Note: the PDK is modified. The flow below ran on IHP SG13G2 with a modified .lib file, in which the cells' delays, pin capacitances and power were randomly rescaled. The results are therefore not those of the original IHP SG13G2. The other PDK files (.lef, .gds, wire RC) are unchanged.

`config.mk`:
```
export PLATFORM = ihp-sg13g2
export DESIGN_NAME = mem_stage
export DESIGN_NICKNAME = d
export VERILOG_FILES = /design/src/rtl/mem_stage.sv
export SDC_FILE = /design/constraint.sdc
export NUM_CORES = 1
export LEC_CHECK = 0
export BUFFER_PORTS_ARGS = -buffer_cell sg13g2_buf_1
export CAP_MARGIN = 20
export CORE_ASPECT_RATIO = 0.75
export CORE_MARGIN = 20
export CORE_UTILIZATION = 48
export CTS_CLUSTER_SIZE = 4
export DETAILED_ROUTE_END_ITERATION = 12
export LIB_FILES = /design/modified/sg13g2_stdcell_typ_1p20V_25C.lib
export PLACE_DENSITY = 0.86
export SLEW_MARGIN = 0
export SYNTH_ARGS = -nofsm -noshare
export SYNTH_HDL_FRONTEND = slang
export SYNTH_SLANG_ARGS = --single-unit
```
`constraint.sdc`:
```
create_clock -name clk_i -period 0.9 [get_ports clk_i]
set_input_delay 0.18 -clock clk_i [delete_from_list [all_inputs] [get_ports clk_i]]
set_output_delay 0.18 -clock clk_i [all_outputs]
set_load 0.01 [all_outputs]
```
`src/rtl/mem_stage.sv`:
```
// mem_stage: memory-access stage. Launches loads/stores on the data bus via a
// req/gnt/rvalid handshake, aligns and extends load data, stalls upstream while
// an access is in flight, and registers the write-back triple.
//
// state | meaning
// IDLE  | no access in flight; a valid aligned memory op launches one
// REQ   | bus request held with latched fields until grant
// WAIT  | load granted, waiting for read data
// DONE  | access complete; write-back loaded on this edge, upstream advances
module mem_stage #(
  parameter int DATA_WIDTH  = 32,
  parameter int ADDR_WIDTH  = 32,
  parameter int RADDR_WIDTH = 5
) (
  input  logic                   clk_i,
  input  logic                   rst_n_i,
  input  logic [RADDR_WIDTH-1:0] reg_waddr_i,
  input  logic                   reg_we_i,
  input  logic [DATA_WIDTH-1:0]  reg_wdata_i,
  input  logic                   mem_we_i,
  input  logic [ADDR_WIDTH-1:0]  mem_addr_i,
  input  logic [DATA_WIDTH-1:0]  mem_data_i,
  input  logic [3:0]             mem_op_i,
  output logic                   dbus_req_o,
  input  logic                   dbus_gnt_i,
  output logic                   dbus_we_o,
  output logic [ADDR_WIDTH-1:0]  dbus_addr_o,
  output logic [3:0]             dbus_be_o,
  output logic [DATA_WIDTH-1:0]  dbus_wdata_o,
  input  logic                   dbus_rvalid_i,
  input  logic [DATA_WIDTH-1:0]  dbus_rdata_i,
  output logic                   stall_o,
  output logic [RADDR_WIDTH-1:0] reg_waddr_o,
  output logic                   reg_we_o,
  output logic [DATA_WIDTH-1:0]  reg_wdata_o,
  output logic                   misalign_o
);

  typedef enum logic [1:0] {IDLE, REQ, WAIT, DONE} state_t;

  localparam logic [3:0] OP_LB  = 4'd1;
  localparam logic [3:0] OP_LH  = 4'd2;
  localparam logic [3:0] OP_LW  = 4'd3;
  localparam logic [3:0] OP_LBU = 4'd4;
  localparam logic [3:0] OP_LHU = 4'd5;
  localparam logic [3:0] OP_SB  = 4'd6;
  localparam logic [3:0] OP_SH  = 4'd7;
  localparam logic [3:0] OP_SW  = 4'd8;

  localparam logic [1:0] SZ_BYTE = 2'd0;
  localparam logic [1:0] SZ_HALF = 2'd1;
  localparam logic [1:0] SZ_WORD = 2'd2;

  state_t state, state_nxt;

  logic                   is_load, is_store, is_mem, misaligned, launch;
  logic [1:0]             size, offset;
  logic [3:0]             be;
  logic [DATA_WIDTH-1:0]  wdata;

  logic [3:0]             op_q;
  logic                   store_q;
  logic [ADDR_WIDTH-1:0]  addr_q;
  logic [3:0]             be_q;
  logic [DATA_WIDTH-1:0]  wdata_q;
  logic [RADDR_WIDTH-1:0] waddr_q;
  logic [DATA_WIDTH-1:0]  ldata_q;
  logic [DATA_WIDTH-1:0]  shifted, ext;
  logic                   in_req;

  // mem_we_i duplicates information already carried by mem_op_i
  logic unused_we;
  assign unused_we = mem_we_i;

  // Decode the incoming op into direction and access size
  always_comb begin
    is_load  = 1'b0;
    is_store = 1'b0;
    size     = SZ_BYTE;
    case (mem_op_i)
      OP_LB, OP_LBU: begin is_load  = 1'b1; size = SZ_BYTE; end
      OP_LH, OP_LHU: begin is_load  = 1'b1; size = SZ_HALF; end
      OP_LW:         begin is_load  = 1'b1; size = SZ_WORD; end
      OP_SB:         begin is_store = 1'b1; size = SZ_BYTE; end
      OP_SH:         begin is_store = 1'b1; size = SZ_HALF; end
      OP_SW:         begin is_store = 1'b1; size = SZ_WORD; end
      default:       ;
    endcase
  end

  assign offset     = mem_addr_i[1:0];
  assign is_mem     = is_load | is_store;
  assign misaligned = is_mem && (((size == SZ_HALF) && offset[0]) ||
                                 ((size == SZ_WORD) && (offset != 2'd0)));
  assign launch     = (state == IDLE) && is_mem && !misaligned;
  assign stall_o    = launch || (state == REQ) || (state == WAIT);

  // Byte enables and lane-replicated store data; loads reuse the same enables
  always_comb begin
    be    = 4'b1111;
    wdata = mem_data_i;
    case (size)
      SZ_BYTE: begin
        be    = 4'b0001 << offset;
        wdata = {4{mem_data_i[7:0]}};
      end
      SZ_HALF: begin
        be    = offset[1] ? 4'b1100 : 4'b0011;
        wdata = {2{mem_data_i[15:0]}};
      end
      default: ;
    endcase
  end

  // Align returned word to bit 0 and extend according to the latched op
  always_comb begin
    shifted = dbus_rdata_i >> {addr_q[1:0], 3'b000};
    case (op_q)
      OP_LB:   ext = {{(DATA_WIDTH-8){shifted[7]}}, shifted[7:0]};
      OP_LBU:  ext = {{(DATA_WIDTH-8){1'b0}}, shifted[7:0]};
      OP_LH:   ext = {{(DATA_WIDTH-16){shifted[15]}}, shifted[15:0]};
      OP_LHU:  ext = {{(DATA_WIDTH-16){1'b0}}, shifted[15:0]};
      default: ext = shifted;
    endcase
  end

  // State register
  always_ff @(posedge clk_i or negedge rst_n_i) begin
    if (!rst_n_i) state <= IDLE;
    else          state <= state_nxt;
  end

  // Next-state logic
  always_comb begin
    state_nxt = state;
    case (state)
      IDLE: if (launch) state_nxt = REQ;
      REQ:  if (dbus_gnt_i) state_nxt = store_q ? DONE : WAIT;
      WAIT: if (dbus_rvalid_i) state_nxt = DONE;
      DONE: state_nxt = IDLE;
      default: state_nxt = IDLE;
    endcase
  end

  // Capture the access at launch and the extended read data on rvalid
  always_ff @(posedge clk_i or negedge rst_n_i) begin
    if (!rst_n_i) begin
      op_q    <= '0;
      store_q <= 1'b0;
      addr_q  <= '0;
      be_q    <= '0;
      wdata_q <= '0;
      waddr_q <= '0;
      ldata_q <= '0;
    end else begin
      if (launch) begin
        op_q    <= mem_op_i;
        store_q <= is_store;
        addr_q  <= mem_addr_i;
        be_q    <= be;
        wdata_q <= wdata;
        waddr_q <= reg_waddr_i;
      end
      if ((state == WAIT) && dbus_rvalid_i) ldata_q <= ext;
    end
  end

  // Bus fields are forced to zero outside REQ so reset drops them immediately
  assign in_req       = (state == REQ);
  assign dbus_req_o   = in_req;
  assign dbus_we_o    = in_req && store_q;
  assign dbus_addr_o  = in_req ? {addr_q[ADDR_WIDTH-1:2], 2'b00} : '0;
  assign dbus_be_o    = in_req ? be_q : 4'b0000;
  assign dbus_wdata_o = in_req ? wdata_q : '0;

  // Write-back register: bubble while stalled, otherwise pass-through,
  // load result, store bubble or misalignment flag
  always_ff @(posedge clk_i or negedge rst_n_i) begin
    if (!rst_n_i) begin
      reg_waddr_o <= '0;
      reg_we_o    <= 1'b0;
      reg_wdata_o <= '0;
      misalign_o  <= 1'b0;
    end else begin
      reg_waddr_o <= '0;
      reg_we_o    <= 1'b0;
      reg_wdata_o <= '0;
      misalign_o  <= 1'b0;
      if (!stall_o) begin
        if (state == IDLE) begin
          if (misaligned) begin
            misalign_o <= 1'b1;
          end else begin
            reg_waddr_o <= reg_waddr_i;
            reg_we_o    <= reg_we_i;
            reg_wdata_o <= reg_wdata_i;
          end
        end else if ((state == DONE) && !store_q) begin
          reg_waddr_o <= waddr_q;
          reg_we_o    <= 1'b1;
          reg_wdata_o <= ldata_q;
        end
      end
    end
  end

endmodule

```
`ihp-sg13g2_excerpts/config.mk`:
```
# From ihp-sg13g2/config.mk (excerpt)
# A value set with ?= is a default, which the design's own settings replace.
export DONT_USE_CELLS += \
sg13g2_lgcp_1 \
sg13g2_sighold \
sg13g2_slgcp_1 \
sg13g2_dfrbp_2
export IO_PLACER_V ?= Metal2
export IO_PLACER_H ?= Metal3
export CORE_MARGIN ?= 17.5
export PLACE_DENSITY ?= 0.65
export MIN_ROUTING_LAYER    ?= Metal2
export MAX_ROUTING_LAYER    ?= Metal5
```
`ihp-sg13g2_excerpts/tech.lef`:
```
# From ihp-sg13g2/lef/sg13g2_tech.lef (excerpt)
LAYER Metal2
  TYPE ROUTING ;
  DIRECTION VERTICAL ;
  PITCH 0.48 ;
  WIDTH 0.20 ;
END Metal2
LAYER Metal3
  TYPE ROUTING ;
  DIRECTION HORIZONTAL ;
  PITCH 0.42 ;
  WIDTH 0.20 ;
END Metal3
LAYER Metal4
  TYPE ROUTING ;
  DIRECTION VERTICAL ;
  PITCH 0.48 ;
  WIDTH 0.20 ;
END Metal4
LAYER Metal5
  TYPE ROUTING ;
  DIRECTION HORIZONTAL ;
  PITCH 0.42 ;
  WIDTH 0.20 ;
END Metal5
# From ihp-sg13g2/lef/sg13g2_stdcell.lef (excerpt)
SITE CoreSite
  CLASS CORE ;
  SIZE 0.48 BY 3.78 ;
END CoreSite
```
`ihp-sg13g2_excerpts/setRC.tcl`:
```
# From ihp-sg13g2/setRC.tcl (excerpt)
# kohm/um and pF/um, for estimates until the routed wires are extracted.
set_layer_rc -layer Metal2 -resistance 2.53519E-03 -capacitance 1.69121E-04
set_layer_rc -layer Metal3 -resistance 1.54329E-03 -capacitance 1.82832E-04
set_layer_rc -layer Metal4 -resistance 6.31424E-04 -capacitance 1.66454E-04
set_layer_rc -layer Metal5 -resistance 6.84051E-04 -capacitance 8.57431E-05
set_wire_rc -signal -resistance 2.07259E-03 -capacitance 1.73072E-04
set_wire_rc -clock -resistance 2.48603E-03 -capacitance 1.44812E-04
```
`ihp-sg13g2_excerpts/modified/cells.lib`:
```
/* Modified .lib (not the original IHP SG13G2 values) */
/* An excerpt, not the whole library; the values are the modified ones that the flow read. It holds,
   for a selection of cell families, the type with the most total area after synthesis of the first
   run. Some cells of the worst setup path after synthesis of the first run are included. Delay
   tables are given for some arcs of that path, cut to the rows and columns near its slews and
   loads. Of an arc's conditions, only those that set its delay on the path are kept. The other
   tables are samples, cut to their first index points. Other cells, attributes and tables are
   omitted. */
/* /design/modified/sg13g2_stdcell_typ_1p20V_25C.lib (modified) */
library (sg13g2_stdcell_typ_1p20V_25C) {
  delay_model : table_lookup;
  capacitive_load_unit (1,pf);
  leakage_power_unit : "1pW";
  time_unit : "1ns";
  voltage_unit : "1V";
  nom_voltage : 1.2;
  power_lut_template (POWER_7x7ds1) {
    variable_1 : input_transition_time;
    variable_2 : total_output_net_capacitance;
  }
  lu_table_template (TIMING_DELAY_7x7ds1) {
    variable_1 : input_net_transition;
    variable_2 : total_output_net_capacitance;
  }
  power_lut_template (passive_POWER_7x1ds1) {
    variable_1 : input_transition_time;
  }
  cell (sg13g2_a22oi_1) {
    area : 10.8486;
    cell_leakage_power : 163.861;
    pin (Y) {
      direction : "output";
      function : "!((A1*A2)+(B1*B2))";
      max_capacitance : 0.3;
      timing () {
        related_pin : "A2";
        timing_sense : negative_unate;
        timing_type : combinational;
        when : "(A1 * B1)";
        cell_rise (TIMING_DELAY_7x7ds1) {
          index_1 ("0.0186, 0.0966");
          index_2 ("0.001, 0.0234");
          values ( \
            "0.0589357, 0.184483", \
            "0.0877797, 0.216913" \
          );
        }
      }
    }
    pin (A1) {
      direction : "input";
      capacitance : 0.00381744;
    }
    pin (A2) {
      direction : "input";
      capacitance : 0.0038077;
    }
    pin (B1) {
      direction : "input";
      capacitance : 0.00373658;
    }
    pin (B2) {
      direction : "input";
      capacitance : 0.00370893;
    }
  }
  cell (sg13g2_and2_1) {
    area : 9.072;
    cell_leakage_power : 249.074;
    pin (X) {
      direction : "output";
      function : "(A*B)";
      max_capacitance : 0.3;
      timing () {
        related_pin : "A";
        timing_sense : positive_unate;
        timing_type : combinational;
        cell_rise (TIMING_DELAY_7x7ds1) {
          index_1 ("0.0186, 0.0966, 0.174");
          index_2 ("0.001, 0.0234");
          values ( \
            "0.0417674, 0.0851017", \
            "0.0620469, 0.105994", \
            "0.0753549, 0.119823" \
          );
        }
      }
      internal_power () {
        related_pin : "B";
        rise_power (POWER_7x7ds1) {
          index_1 ("0.0186, 0.0966");
          index_2 ("0.001, 0.0234, 0.039");
          values ( \
            "0.00723111, 0.00760355, 0.00760573", \
            "0.00700298, 0.00733637, 0.00742552" \
          );
        }
      }
    }
    pin (A) {
      direction : "input";
      capacitance : 0.00266969;
    }
    pin (B) {
      direction : "input";
      capacitance : 0.00266293;
    }
  }
  cell (sg13g2_buf_8) {
    area : 23.5872;
    cell_leakage_power : 1156.79;
    pin (X) {
      direction : "output";
      function : "A";
      max_capacitance : 2.4;
      timing () {
        related_pin : "A";
        timing_sense : positive_unate;
        timing_type : combinational;
        cell_fall (TIMING_DELAY_7x7ds1) {
          index_1 ("0.0186, 0.0966");
          index_2 ("0.001, 0.1872, 0.312");
          values ( \
            "0.0453894, 0.0925805, 0.118297", \
            "0.0721426, 0.120205, 0.145965" \
          );
        }
      }
    }
    pin (A) {
      direction : "input";
      capacitance : 0.00796618;
    }
  }
  cell (sg13g2_dfrbpq_1) {
    area : 48.9888;
    cell_leakage_power : 576.883;
    pin (Q) {
      direction : "output";
      function : "IQ";
      max_capacitance : 0.3;
      timing () {
        related_pin : "CLK";
        timing_sense : non_unate;
        timing_type : rising_edge;
        cell_rise (TIMING_DELAY_7x7ds1) {
          index_1 ("0.0186, 0.0966");
          index_2 ("0.001, 0.0234, 0.039");
          values ( \
            "0.103166, 0.146227, 0.174816", \
            "0.127963, 0.171403, 0.200068" \
          );
        }
      }
    }
    pin (CLK) {
      direction : "input";
      capacitance : 0.00307434;
      internal_power () {
        rise_power (passive_POWER_7x1ds1) {
          index_1 ("0.0186, 0.0966");
          values ( \
            "0.00916884, 0.00884821" \
          );
        }
      }
    }
    pin (D) {
      direction : "input";
      capacitance : 0.00157578;
    }
    pin (RESET_B) {
      direction : "input";
      capacitance : 0.00564619;
    }
    ff (IQ,IQN) {
      clear : "RESET_B'";
      clocked_on : "CLK";
      next_state : "D";
    }
  }
  cell (sg13g2_inv_1) {
    area : 5.4432;
    cell_leakage_power : 100.805;
    pin (Y) {
      direction : "output";
      function : "!(A)";
      max_capacitance : 0.3;
      timing () {
        related_pin : "A";
        timing_sense : negative_unate;
        timing_type : combinational;
        cell_rise (TIMING_DELAY_7x7ds1) {
          index_1 ("0.0186, 0.0966, 0.174");
          index_2 ("0.001, 0.0234, 0.039");
          values ( \
            "0.0211816, 0.0874438, 0.131981", \
            "0.0410284, 0.1312, 0.177512", \
            "0.0509431, 0.165861, 0.217574" \
          );
        }
      }
    }
    pin (A) {
      direction : "input";
      capacitance : 0.00309685;
    }
  }
  cell (sg13g2_mux2_1) {
    area : 18.144;
    cell_leakage_power : 310.387;
    pin (X) {
      direction : "output";
      function : "(!S*A0)+(S*A1)";
      max_capacitance : 0.3;
      timing () {
        related_pin : "A0";
        timing_sense : positive_unate;
        timing_type : combinational;
        cell_fall (TIMING_DELAY_7x7ds1) {
          index_1 ("0.0186, 0.0966");
          index_2 ("0.001, 0.0234");
          values ( \
            "0.093298, 0.164751", \
            "0.123632, 0.196132" \
          );
        }
      }
      internal_power () {
        related_pin : "S";
        rise_power (POWER_7x7ds1) {
          index_1 ("0.0186, 0.0966, 0.174");
          index_2 ("0.001, 0.0234");
          values ( \
            "0.00816909, 0.00851163", \
            "0.00808689, 0.00841206", \
            "0.00805881, 0.00832026" \
          );
        }
      }
    }
    pin (A0) {
      direction : "input";
      capacitance : 0.0035591;
    }
    pin (A1) {
      direction : "input";
      capacitance : 0.0036923;
    }
    pin (S) {
      direction : "input";
      capacitance : 0.0064644;
    }
  }
  cell (sg13g2_nand3_1) {
    area : 9.072;
    cell_leakage_power : 115.084;
    pin (Y) {
      direction : "output";
      function : "!(A*B*C)";
      max_capacitance : 0.3;
      timing () {
        related_pin : "A";
        timing_sense : negative_unate;
        timing_type : combinational;
        cell_rise (TIMING_DELAY_7x7ds1) {
          index_1 ("0.0186, 0.0966, 0.174");
          index_2 ("0.001, 0.0234, 0.039");
          values ( \
            "0.0146026, 0.0509507, 0.0755968", \
            "0.0280977, 0.0754498, 0.100888", \
            "0.0347942, 0.0949181, 0.123288" \
          );
        }
      }
    }
    pin (A) {
      direction : "input";
      capacitance : 0.00339813;
    }
    pin (B) {
      direction : "input";
      capacitance : 0.0035512;
    }
    pin (C) {
      direction : "input";
      capacitance : 0.00351542;
    }
  }
  cell (sg13g2_nor2_1) {
    area : 7.2576;
    cell_leakage_power : 129.361;
    pin (Y) {
      direction : "output";
      function : "!(A+B)";
      max_capacitance : 0.3;
    }
    pin (A) {
      direction : "input";
      capacitance : 0.00389207;
    }
    pin (B) {
      direction : "input";
      capacitance : 0.0037364;
    }
  }
  cell (sg13g2_nor2b_2) {
    area : 12.7008;
    pin (Y) {
      direction : "output";
      function : "!(A+!B_N)";
      max_capacitance : 0.6;
      timing () {
        related_pin : "B_N";
        timing_sense : positive_unate;
        timing_type : combinational;
        cell_fall (TIMING_DELAY_7x7ds1) {
          index_1 ("0.0186, 0.0966, 0.174");
          index_2 ("0.001, 0.0468");
          values ( \
            "0.0539382, 0.0999283", \
            "0.0822668, 0.129065", \
            "0.101241, 0.149114" \
          );
        }
      }
    }
    pin (A) {
      direction : "input";
      capacitance : 0.00725971;
    }
    pin (B_N) {
      direction : "input";
      capacitance : 0.003431;
    }
  }
  cell (sg13g2_o21ai_1) {
    area : 9.072;
    cell_leakage_power : 160.833;
    pin (Y) {
      direction : "output";
      function : "!((A1+A2)*B1)";
      max_capacitance : 0.3;
      timing () {
        related_pin : "A1";
        timing_sense : negative_unate;
        timing_type : combinational;
        cell_rise (TIMING_DELAY_7x7ds1) {
          index_1 ("0.0186, 0.0966, 0.174");
          index_2 ("0.001, 0.0234, 0.039");
          values ( \
            "0.0521364, 0.174429, 0.258168", \
            "0.0743717, 0.199705, 0.283664", \
            "0.0888295, 0.221337, 0.305603" \
          );
        }
      }
    }
    pin (A1) {
      direction : "input";
      capacitance : 0.00421444;
    }
    pin (A2) {
      direction : "input";
      capacitance : 0.00417575;
    }
    pin (B1) {
      direction : "input";
      capacitance : 0.00401204;
    }
  }
  cell (sg13g2_or2_1) {
    area : 9.072;
    cell_leakage_power : 175.789;
    pin (X) {
      direction : "output";
      function : "(A+B)";
      max_capacitance : 0.3;
      timing () {
        related_pin : "A";
        timing_sense : positive_unate;
        timing_type : combinational;
        cell_rise (TIMING_DELAY_7x7ds1) {
          index_1 ("0.0186, 0.0966");
          index_2 ("0.001, 0.0234");
          values ( \
            "0.0586214, 0.127235", \
            "0.0972716, 0.166429" \
          );
        }
      }
    }
    pin (A) {
      direction : "input";
      capacitance : 0.00274031;
    }
    pin (B) {
      direction : "input";
      capacitance : 0.0025498;
    }
  }
  cell (sg13g2_tielo) {
    area : 7.2576;
    cell_leakage_power : 86.1935;
    pin (L_LO) {
      direction : "output";
      function : "0";
    }
  }
  cell (sg13g2_xnor2_1) {
    area : 14.5152;
    cell_leakage_power : 206.453;
    pin (Y) {
      direction : "output";
      function : "!(A^B)";
      max_capacitance : 0.3;
      timing () {
        related_pin : "A";
        timing_sense : non_unate;
        timing_type : combinational;
        cell_rise (TIMING_DELAY_7x7ds1) {
          index_1 ("0.0186, 0.0966, 0.174");
          index_2 ("0.001, 0.0234");
          values ( \
            "0.0337256, 0.115577", \
            "0.0508014, 0.135521", \
            "0.0614093, 0.152748" \
          );
        }
      }
    }
    pin (A) {
      direction : "input";
      capacitance : 0.00556557;
    }
    pin (B) {
      direction : "input";
      capacitance : 0.00503743;
    }
  }
}
```
# results with the modified .lib
# Cells and area after synthesis of the first run, for the excerpt's cell types
synth_cells_by_type:
  columns: ["cell", "n", "total_area_um2"]
  rows:
  - ["dfrbpq_1", 151, 7397.3]
  - ["mux2_1", 115, 2086.6]
  - ["and2_1", 78, 707.6]
  - ["a22oi_1", 65, 705.2]
  - ["nor2_1", 47, 341.1]
  - ["buf_8", 14, 330.2]
  - ["nand3_1", 36, 326.6]
  - ["o21ai_1", 22, 199.6]
  - ["or2_1", 17, 154.2]
  - ["inv_1", 23, 125.2]
  - ["nor2b_2", 2, 25.4]
  - ["xnor2_1", 1, 14.5]
  - ["tielo", 1, 7.3]
  - ["other types (22)", 138, 1585.8]
  - ["all cells", 710, 14006.5]

# Slew, load and delay along the worst setup path after synthesis of the first run
# Ideal clock, no wire load.
synth_path_start:
  path_kind: "input -> register"
  port_arrival_ns: 0.1800
synth_path_arcs:
  columns: ["cell", "pins", "edge_in_out", "input_transition_ns", "load_cap_pF", "cell_delay_ns"]
  rows:
  - ["buf_8", "A to X", "fall to fall", 0.0000, 0.0358, 0.0478]
  - ["nor2b_2", "B_N to Y", "fall to fall", 0.0204, 0.0105, 0.0641]
  - ["a22oi_1", "A2 to Y", "fall to rise", 0.0262, 0.0036, 0.0763]
  - ["buf_4", "A to X", "rise to rise", 0.0677, 0.0310, 0.0877]
  - ["buf_4", "A to X", "rise to rise", 0.0354, 0.0595, 0.0920]
  - ["mux2_1", "S to X", "rise to fall", 0.0540, 0.0035, 0.1547]
  - ["mux2_1", "A0 to X", "fall to fall", 0.0348, 0.0016, 0.1015]
synth_path_end:
  arrival_time_ns: 0.8042
  t_required_ns: 0.8199
  setup_slack_ns: 0.0157

# results with the modified .lib
==> metrics.md, run 1 <==
| Metric | Value |
|---|---|
| Outcome | `finished with violations` |
| Failing checks | `max-fanout violations, negative setup slack` |
| Pint | `0.0191 W` |
| Critical path class | `flip-flop to primary output` |
| Clk_skew | `0.0102 ns` |
| Hold buffer count at cts | `0` |
| Max-slew violations | `0` |
| Clock Sinks | `151` |
| Via count | `6850` |
| Deepest clock path buffer count | `3` |
| CTS clk-pin slew, worst paths | `0.02 ns` |
| Post-route worst setup slack | `-0.0141 ns` |
| DIE WIDTH | `237 microns` |
| Vias per cell | `6.07` |
| Crit. End Element | `primary output` |
| Register area share after synthesis | `52.8%` |
| Total core area | `28300 sq um` |
| Area post-placement | `16600 sq um` |
| Slew headroom | `90.9%` |
| Drt pass-1 iters | `5` |
| Vias in the first global route | `6909` |
| FF-to-FF Start | `op_q[0]$_DFFE_PN0P_` |
| Starting Density | `49.6%` |
| Mapped cell area | `14000 sq um` |
| GR Overflow Total | `0` |
| Mean Syn Cell Area | `19.7 sq um` |
| Highest clock rate | `1090 MHz` |
| Area of the multi-input gates | `5460 sq um` |
| Storage cell area | `7400 sq um` |
| Unrepaired setup endpoints after global routing | `yes` |
| Wl on Metal2 | `19600 microns` |
| Final Setup Violations | `40` |
| Max-cap viol count | `0` |
| Hold Vio Cnt, Final | `0` |
| Power density cells | `1460 nW/um^2` |
| Routed WL | `36600 microns` |
| Nets | `1265` |
| Worst-Margin Slew | `0.227 ns` |
| Max-fanout violation count | `1` |
| Detail Route Metal3 WL | `15900 microns` |
| Top sig layer | `Metal5` |
| Max VDD drop | `0.0367 V` |
| CTS tree | `done` |
| Most used DFF post-synth | `dfrbpq_1` |
| Period utilization | `102%` |
| Detail-routed net length per standard cell | `32.5 microns` |
| Num CTS Buffers | `49` |
| # Taps | `0` |
| Fillers | `1245` |
| Pin count of the biggest net entering global routing | `17` |
| Hold_sp | `dbus_rdata_i[29]` |
| Clk network pwr share | `22.3%` |
| Hold Path Cell Cnt | `3` |
| Total power | `0.0274 W` |
| Port Buffer Count | `249` |
| Critical Path RT | `0.72 ns` |
| Lkg Pwr | `1140 nW` |
| Share of layout cells above drive strength 1 | `19.8%` |
| Share of power burned in registers | `44.0%` |
| Switching share of power | `30.4%` |
| Clk root buf | `buf_8` |
| DRC | `0` |
| Area Overhead vs Synth | `33.8%` |
| Reg2reg path depth | `7` |
| Num ports | `253` |
| Full die area | `44600 sq um` |
| Signal arrival time at the worst endpoint | `0.73 ns` |
| R2R Setup Slk | `0.01 ns` |
| Reg-to-Reg End | `ldata_q[24]$_DFFE_PN0P_` |
| Global-route wire length before repair | `52700 microns` |
| Die H | `188 microns` |
| Row count | `38` |
| H-Tree Depth | `5` |
| Final min period | `0.914 ns` |
| Hold WC Path Type | `input pin to flip-flop` |
| Antenna cells | `0` |
| Metal4 WL | `1180 microns` |
| Design Area, Final | `18800 sq um` |
| Initial antenna violation count | `0` |
| GRT Total Usage | `10.4%` |
| Gate Count Post-Synth | `710` |
| Dpl hpwl | `27000 microns` |
| Worst Path Max Fanout | `7` |
| Synth Warn # | `1` |
| Gate power share | `33.7%` |
| Critical Path Source Type | `flip-flop` |
| Routability Congestion | `0.525` |
| Worst Hold Path EP | `ldata_q[29]$_DFFE_PN0P_` |
| Finished Core Util | `66.3%` |
| Distinct cells, synth | `35` |
| CP startpoint | `state[0]$_DFFE_PN0P_` |
| Routed Antenna Nets | `0` |
| Initial DRC count | `422` |
| Worst skew pair latency | `0.25 ns` |
| Sw Pwr | `0.00833 W` |
| FF+latch count, synth | `151` |
[synthesized netlist by cell type, types with 4 or more instances]
master | instances | share of area (%)
a21oi_1 | 8 | 0.52
a22oi_1 | 65 | 5.0
and2_1 | 78 | 5.1
buf_1 | 18 | 0.93
buf_16 | 6 | 1.9
buf_2 | 12 | 0.78
buf_4 | 14 | 1.5
buf_8 | 14 | 2.4
dfrbpq_1 | 151 | 53
inv_1 | 23 | 0.89
mux2_1 | 115 | 15
nand2_1 | 32 | 1.7
nand2b_1 | 6 | 0.39
nand3_1 | 36 | 2.3
nand3b_1 | 7 | 0.63
nor2_1 | 47 | 2.4
nor2b_1 | 7 | 0.45
nor3_1 | 4 | 0.26
o21ai_1 | 22 | 1.4
or2_1 | 17 | 1.1
[state kept, by name (all words and copies together) (netlist names)]
name         cells
addr_q          32
ldata_q         32
reg_wdata_o     32
wdata_q         32
reg_waddr_o      5
waddr_q          5
be_q             4
op_q             4
state            2
misalign_o       1
reg_we_o         1
store_q          1
[final cells by class]
class | count | share of cell area (%)
inverter | 24 | 0.726
clock inverter | 9 | 0.261
timing repair buffer | 424 | 22.3
tie | 2 | 0.0774
sequential | 151 | 39.5
clock buffer | 49 | 8.02
multi-input combinational | 470 | 29.1
[layout by cell type, fill, tap and decap left out, drive strengths merged]
cell type  netlist  final
and2            78     78
or4              1      1
a21o             3      3
inv             24     33
or2             17     17
a22oi           65     65
a221oi           2      2
dfrbpq         151    151
a21oi           11     11
buf             64    473
nor2b            9      9
nand2b           6      6
tielo            1      2
mux2           117    117
and3             3      3
nand3           36     36
nand2           35     35
or3              1      1
nor3             5      5
nor2            49     49
nand3b           7      7
o21ai           22     22
and4             2      2
xnor2            1      1
[repair_timing]
| item | CTS | global route |
|---|---|---|
| setup buffers | 6 | 11 |
| gates resized for setup | 74 | 42 |
| endpoints found under the setup margin | 70 | 99 |
| pin swaps | 6 | 9 |
[metal layers]
layer / global-route usage (%) / vias up
Metal1: - / 3409
Metal2: 25.9 / 3232
Metal3: 16.3 / 205
Metal4: 0.144 / 4
Metal5: 0 / -
[worst max path at each step]
stage                                    to  slack (ns)
CTS                        dbus_wdata_o[12]       -0.03
finish                      dbus_addr_o[17]       -0.01
global route                dbus_addr_o[17]       -0.07
detailed placement  wdata_q[14]$_DFFE_PN0P_       -0.19
floorplan           wdata_q[16]$_DFFE_PN0P_        0.02
global placement    wdata_q[14]$_DFFE_PN0P_       -0.16
[power groups by stage]
stage | Combinational (W) | Sequential (W) | Clock [W]
after floorplan | 0.00559 | 0.0116 | 0
after global placement | 0.00788 | 0.0120 | 0
after detailed placement | 0.00812 | 0.0120 | 0
after CTS | 0.00874 | 0.0120 | 0.00611
after global routing | 0.00999 | 0.0123 | 0.00645
final | 0.00923 | 0.0121 | 0.00611
[worst max-delay path, stage by stage, from the launching register on]
cell	delay (ns)
dfrbpq_2	0.12
nor2b_2	0.08
buf_8	0.06
buf_16	0.05
buf_8	0.05
and2_1	0.06
buf_2	0.06
[metrics by stage]
step	std cells	hold slack, ns	worst slack, ns	TNS (ns)
6_report	1129	0.0909	-0.0141	-0.269
3_3_place_gp	1056	0.181	-0.156	-9.76
4_1_cts	1120	0.0684	-0.0274	-0.714
5_1_grt	1129	0.0682	-0.0697	-3.62
2_1_floorplan	711	0.175	0.0157	0
3_5_place_dp	1056	0.186	-0.190	-12.48
[logic make-up (layout without fill, tap and decap cells)]
kind of cell,count (synthesis),after routing,share of synthesized area (%)
DFF,151,151,52.8
and+or+nand+nor,249,249,15.7
xor gates and xnor gates,1,1,0.104
buffers and inverters,88,506,8.41
other,1,2,0.0518
AOI/OAI and AO/OA,103,103,7.77
muxes,117,117,15.2
Power figures use the tool's default switching activity.
==> inputs of run 2 (changes only) <==
ABC_AREA = 1   (was unset)
CORE_UTILIZATION = 49   (was 48)
MAX_ROUTING_LAYER = Metal4   (was unset)
PLACE_DENSITY = 0.79   (was 0.86)
# results with the modified .lib
==> run 2 against run 1 <==
Against the previous run:
- the flow still finishes with violations (max-fanout violations, negative setup slack)
- hold slack got worse by 0.062 ns
- synthesized cell count increased by 62%
- sequential share of layout area decreased by 3.6 points
==> metrics.md, run 2 <==
| Metric | Value |
|---|---|
| Hold WC Path Type | `input pin to flip-flop` |
| Mapped cell area | `14900 sq um` |
| Leading post-synthesis cells by cell area | `dfrbpq_1 50%, nand2_1 26%, inv_1 5.3%, nand3_1 5.1%, o21ai_1 3.0%` |
| Register area share after synthesis | `49.6%` |
| Dpl hpwl | `29800 microns` |
| Deepest clock path buffer count | `3` |
| Slew headroom | `92.1%` |
| Most used DFF post-synth | `dfrbpq_1` |
| Worst Path Max Fanout | `8` |
| Power density cells | `1380 nW/um^2` |
| Routed Antenna Nets | `0` |
| Global-route wire length before repair | `57300 microns` |
| Area share of the largest cell type after synthesis | `49.6%` |
| Max VDD drop | `0.0264 V` |
| Starting Density | `50.3%` |
| Max-fanout violation count | `1` |
| Count leader, synth | `nand2_1` |
| Post-route worst setup slack | `-0.0479 ns` |
| Routability Congestion | `0.741` |
| Clock Sinks | `151` |
| Signal arrival time at the worst endpoint | `0.77 ns` |
| Max-slew violations | `0` |
| Antenna cells | `0` |
| FF+latch count, synth | `151` |
| Period utilization | `105%` |
| Row count | `39` |
| Final Setup Violations | `47` |
| Nets | `1721` |
| Highest clock rate | `1050 MHz` |
| Initial antenna violation count | `0` |
| Vias in the first global route | `8459` |
| CTS clk-pin slew, worst paths | `0.02 ns` |
| # Taps | `0` |
| DIE WIDTH | `241 microns` |
| Num ports | `253` |
| Sw Pwr | `0.00967 W` |
| Outcome | `finished with violations` |
| Initial DRC count | `556` |
| Gate Count Post-Synth | `1151` |
| Clk network pwr share | `21.3%` |
| Share of power burned in registers | `42.4%` |
| Vias per cell | `5.34` |
| Failing checks | `max-fanout violations, negative setup slack` |
| Share of layout cells above drive strength 1 | `19.4%` |
| Pin count of the biggest net entering global routing | `17` |
| Area post-placement | `17800 sq um` |
| Final min period | `0.948 ns` |
| Synth top cells by count | `537 x nand2_1, 151 x dfrbpq_1, 144 x inv_1, 84 x nand3_1` |
| CTS tree | `done` |
| Clk root buf | `buf_8` |
| Hold Vio Cnt, Final | `0` |
| Total core area | `29600 sq um` |
| Port Buffer Count | `249` |
| Commonest non-fill, non-tap cell in the layout | `nand2_1` |
| Die H | `191 microns` |
| Fillers | `1403` |
| Mean Syn Cell Area | `13.0 sq um` |
| Synth area leader | `dfrbpq_1` |
| Num CTS Buffers | `49` |
| Full die area | `46100 sq um` |
| GR Overflow Total | `0` |
| Worst skew pair latency | `0.25 ns` |
| Critical Path Source Type | `flip-flop` |
| Routed WL | `38900 microns` |
| Drt pass-1 iters | `4` |
| Critical Path RT | `0.72 ns` |
| Critical path class | `flip-flop to primary output` |
| Detail-routed net length per standard cell | `24.5 microns` |
| Synth Warn # | `1` |
| DP Cell Count | `1493` |
| DRC | `0` |
| Area Overhead vs Synth | `38.5%` |
| Design Area, Final | `20700 sq um` |
| Pint | `0.0188 W` |
| Max-cap viol count | `0` |
| H-Tree Depth | `5` |
| Unrepaired setup endpoints after global routing | `yes` |
| Lkg Pwr | `1080 nW` |
| Crit. End Element | `primary output` |
| Reg2reg path depth | `14` |
| Final cell count without fillers | `1585` |
| Hold Path Cell Cnt | `3` |
| Clk_skew | `0.0114 ns` |
| Switching share of power | `34.0%` |
| Gate power share | `36.2%` |
| Distinct cells, synth | `24` |
| Most frequent cells in the layout | `495 x nand2_1, 283 x buf_1, 149 x dfrbpq_1, 108 x inv_1, 89 x buf_2` |
| Via count | `8464` |
| Worst-Margin Slew | `0.197 ns` |
| GRT Total Usage | `14.9%` |
[run 2: changes by cell type in the layout (fill, tap and decap cells not counted), moves of 10 or more]
cell / change
mux2_1: -115
nand2_2: +39
nand3_1: +48
nand2b_1: +22
or2_1: -17
o21ai_1: +27
dlygate4sd3_1: +10
a22oi_1: -65
inv_2: +45
nand2_1: +467
inv_1: +76
and2_1: -65
[run 2: power groups by stage]
stage | clock, W | sequential (W) | combinational, W
global placement | 0 | 0.0119 | 0.00834
CTS | 0.00611 | 0.0120 | 0.00971
global route | 0.00643 | 0.0123 | 0.0114
detailed placement | 0 | 0.0119 | 0.00862
finish | 0.00607 | 0.0121 | 0.0103
floorplan | 0 | 0.0117 | 0.00553
[run 2: cells by family after synthesis]
group / share of synthesized area [%]
buffers and inverters: 9.70
AOI/OAI and AO/OA: 3.07
DFF: 49.6
other: 0.0487
and+or+nand+nor: 37.6
[run 2: repair_timing]
item,4_1_cts,5_1_grt
endpoints found under the hold margin,0,10
hold buffers,0,10
setup buffers,9,16
resized for setup,180,47
pin swaps,1,6
endpoints found under the setup margin,69,98
[run 2: final cells by class]
cell class | count | area [sq um] | share of cell area [%]
Inverter | 150 | 938 | 4.54
Timing Repair Buffer | 445 | 4510 | 21.8
Sequential cell | 151 | 7400 | 35.8
Tie cell | 2 | 14.5 | 0.0703
Clock buffer | 49 | 1500 | 7.28
Clock inverter | 9 | 49.0 | 0.237
Multi-Input combinational cell | 779 | 6240 | 30.2
[run 2: worst paths after layout]
kind | to | slack, ns | startpoint
worst min register to register | wdata_q[10]$_DFFE_PN0P_ | 0.18 | wdata_q[10]$_DFFE_PN0P_
max in group asynchronous | op_q[2]$_DFFE_PN0P_ | 0.48 | rst_n_i
min in group asynchronous | addr_q[22]$_DFFE_PN0P_ | 0.13 | rst_n_i
worst max-delay path | dbus_addr_o[3] | -0.05 | state[0]$_DFFE_PN0P_
worst min-delay path | addr_q[31]$_DFFE_PN0P_ | 0.03 | mem_addr_i[31]
worst max register to register | state[0]$_DFFE_PN0P_ | 0.04 | state[0]$_DFFE_PN0P_
[run 2: critical path, cell delays in order, from the launching register on]
cell      delay [ns]
dfrbpq_2        0.13
inv_4           0.03
nor2_2          0.07
buf_8           0.08
buf_16          0.05
buf_16          0.05
nand2_2         0.03
inv_2           0.04
buf_8           0.05
[run 2: per-stage QoR]
step,TNS (ns),hold WS [ns],total power (W),worst slack [ns],util [%]
after floorplan,0,0.169,0.0173,0.0272,-
after CTS,-1.53,0.0137,0.0278,-0.0502,67.8
after detailed placement,-2.04,0.176,0.0205,-0.0545,60.0
after global routing,-3.59,0.000376,0.0300,-0.0821,69.7
after global placement,-0.0460,0.175,0.0202,-0.00727,60.0
final,-1.16,0.0292,0.0284,-0.0479,69.7
[run 2: routing by layer]
| layer | track usage (%) | wire [microns] | vias to the layer above |
|---|---|---|---|
| Metal4 | 0.229 | 1620 | 0 |
| Metal3 | 17.0 | 16800 | 264 |
| Metal2 | 26.9 | 20500 | 3766 |
| Metal1 | - | - | 4434 |
| Metal5 | - | 0 | - |
==> inputs of run 3 (changes only) <==
CORE_UTILIZATION = 54   (was 49)
PLACE_DENSITY = 0.83   (was 0.79)
clock period = 0.89 ns   (was 0.9 ns; I/O delays follow)
# results with the modified .lib
==> run 3 against run 2 <==
Against the previous run:
- the flow still finishes with violations (max-fanout violations, negative setup slack)
- global-route usage increased by 1.9 points
- final cell count shrank 0.13%
- clock power increased by 2%
- sequential share of layout area fell by 0.59 points
- worst setup slack lost 0.014 ns
- highest routed layer unchanged
- sequential power hardly changed
==> metrics.md, run 3 (synthesized netlist as in run 2, its figures left out) <==
| Metric | Value |
|---|---|
| Signal arrival time at the worst endpoint | `0.77 ns` |
| Slowest CP cell | `dfrbpq_2` |
| Num CTS Buffers | `49` |
| # Taps | `0` |
| Antenna cells | `0` |
| Slowest cell delay on critical path | `0.13 ns` |
| TNS Setup | `-2.43 ns` |
| H-Tree Depth | `5` |
| Critical path class | `flip-flop to primary output` |
| Global-route wire length before repair | `60100 microns` |
| CTS clk-pin slew, worst paths | `0.02 ns` |
| Die H | `184 microns` |
| Slew headroom | `92.9%` |
| Worst skew pair latency | `0.25 ns` |
| Pin count of the biggest net entering global routing | `17` |
| Nets | `1719` |
| Share of layout cells above drive strength 1 | `21.1%` |
| Deepest clock path buffer count | `3` |
| Area Overhead vs Synth | `40.8%` |
| Critical Path RT | `0.71 ns` |
| Hold Vio Cnt, Final | `0` |
| Full die area | `42600 sq um` |
| Hold WC Path Type | `input pin to flip-flop` |
| Power density cells | `1420 nW/um^2` |
| Unrepaired setup endpoints after global routing | `yes` |
| Port Buffer Count | `249` |
| Routability Congestion | `0.751` |
| Max-slew violations | `0` |
| DRC | `0` |
| Dpl hpwl | `29600 microns` |
| Crit-path cells | `inv_4 > nor2_2 > buf_8 > buf_16 > buf_16 > nand2_2 > inv_2 > buf_8` |
| Routed Antenna Nets | `0` |
| Period utilization | `107%` |
| Worst-Margin Slew | `0.177 ns` |
| Max VDD drop | `0.0261 V` |
| Drt pass-1 iters | `5` |
| Outcome | `finished with violations` |
| CTS tree | `done` |
| Initial DRC count | `576` |
| Vias in the first global route | `8686` |
| Total core area | `26800 sq um` |
| Post-route worst setup slack | `-0.0619 ns` |
| Row count | `37` |
| Clock Sinks | `151` |
| Place WS | `-0.0600 ns` |
| Final Setup Violations | `65` |
| Num ports | `253` |
| Failing checks | `max-fanout violations, negative setup slack` |
| Commonest non-fill, non-tap cell in the layout | `nand2_1` |
| Lkg Pwr | `839 nW` |
| GR Overflow Total | `0` |
| Highest clock rate | `1050 MHz` |
| GRT Total Usage | `16.8%` |
| Most frequent cells in the layout | `486 x nand2_1, 287 x buf_1, 150 x dfrbpq_1, 93 x inv_1, 88 x buf_8` |
| Vias per cell | `5.53` |
| Detail-routed net length per standard cell | `25.7 microns` |
| Clk_skew | `0.0106 ns` |
| Via count | `8747` |
| DIE WIDTH | `232 microns` |
| Worst hold slack | `0.0299 ns` |
| Max-cap viol count | `0` |
| Routed WL | `40700 microns` |
| Initial antenna violation count | `0` |
| Worst Path Max Fanout | `8` |
| Critical Path Source Type | `flip-flop` |
| Starting Density | `55.7%` |
| Final min period | `0.952 ns` |
| Crit. End Element | `primary output` |
| Clk root buf | `buf_8` |
| Max-fanout violation count | `1` |
-- run 3: worst paths after layout --
check | start | endpoint | slack [ns] | depth (start not counted)
hold / removal | mem_addr_i[10] | addr_q[10]$_DFFE_PN0P_ | 0.03 | 3
min in group asynchronous | rst_n_i | wdata_q[10]$_DFFE_PN0P_ | 0.21 | 2
max in group asynchronous | rst_n_i | be_q[2]$_DFFE_PN0P_ | 0.39 | 3
setup reg to reg | state[0]$_DFFE_PN0P_ | reg_wdata_o[18]$_DFF_PN0_ | 0.05 | 11
hold reg to reg | ldata_q[21]$_DFFE_PN0P_ | ldata_q[21]$_DFFE_PN0P_ | 0.18 | 2
setup / recovery | state[0]$_DFFE_PN0P_ | dbus_wdata_o[21] | -0.06 | 8
-- run 3: power breakdown --
part / switching, W / internal [W]
sequential: 0.00128 / 0.0110
combinational: 0.00659 / 0.00471
clock: 0.00244 / 0.00375
total: 0.0103 / 0.0195
-- run 3: routing by layer --
metal	routed length [microns]	vias up	track usage, %
Metal1	-	4428	-
Metal2	21300	3975	30.8
Metal3	17100	344	18.5
Metal4	2380	0	0.436
Metal5	0	-	-
-- run 3: worst max-delay path, delay by kind of cell, from the launching register on --
| family | cells | cell delay (ns) |
|---|---|---|
| buf+inv | 6 | 0.31 |
| flops | 1 | 0.13 |
| simple gates | 2 | 0.09 |
-- run 3: area by class of cell --
class	count	area (sq um)
fillers	1044	5790
inverters	150	983
multi-input cells	779	6270
flip-flops and latches	151	7400
tie cells	2	14.5
repair buffers	443	4770
clock inverters	9	49.0
clock buffers	49	1500
-- run 3: what timing repair did --
| action | CTS | global route |
|---|---|---|
| setup buffers | 13 | 13 |
| endpoints found under the setup margin | 69 | 131 |
| endpoints found under the hold margin | 0 | 2 |
| hold buffers | 0 | 2 |
| resized for setup | 198 | 64 |
| pin swaps | 2 | 5 |
-- run 3: through the flow --
step,instance area [sq um],std cells,util [%],total power (W)
final,21000,1583,78.4,0.0298
after global routing,21000,1583,78.4,0.0314
after CTS,20400,1569,76.3,0.0288
after detailed placement,17900,1499,67.0,0.0211
after global placement,17900,1499,67.0,0.0207
after floorplan,14900,1152,-,0.0174
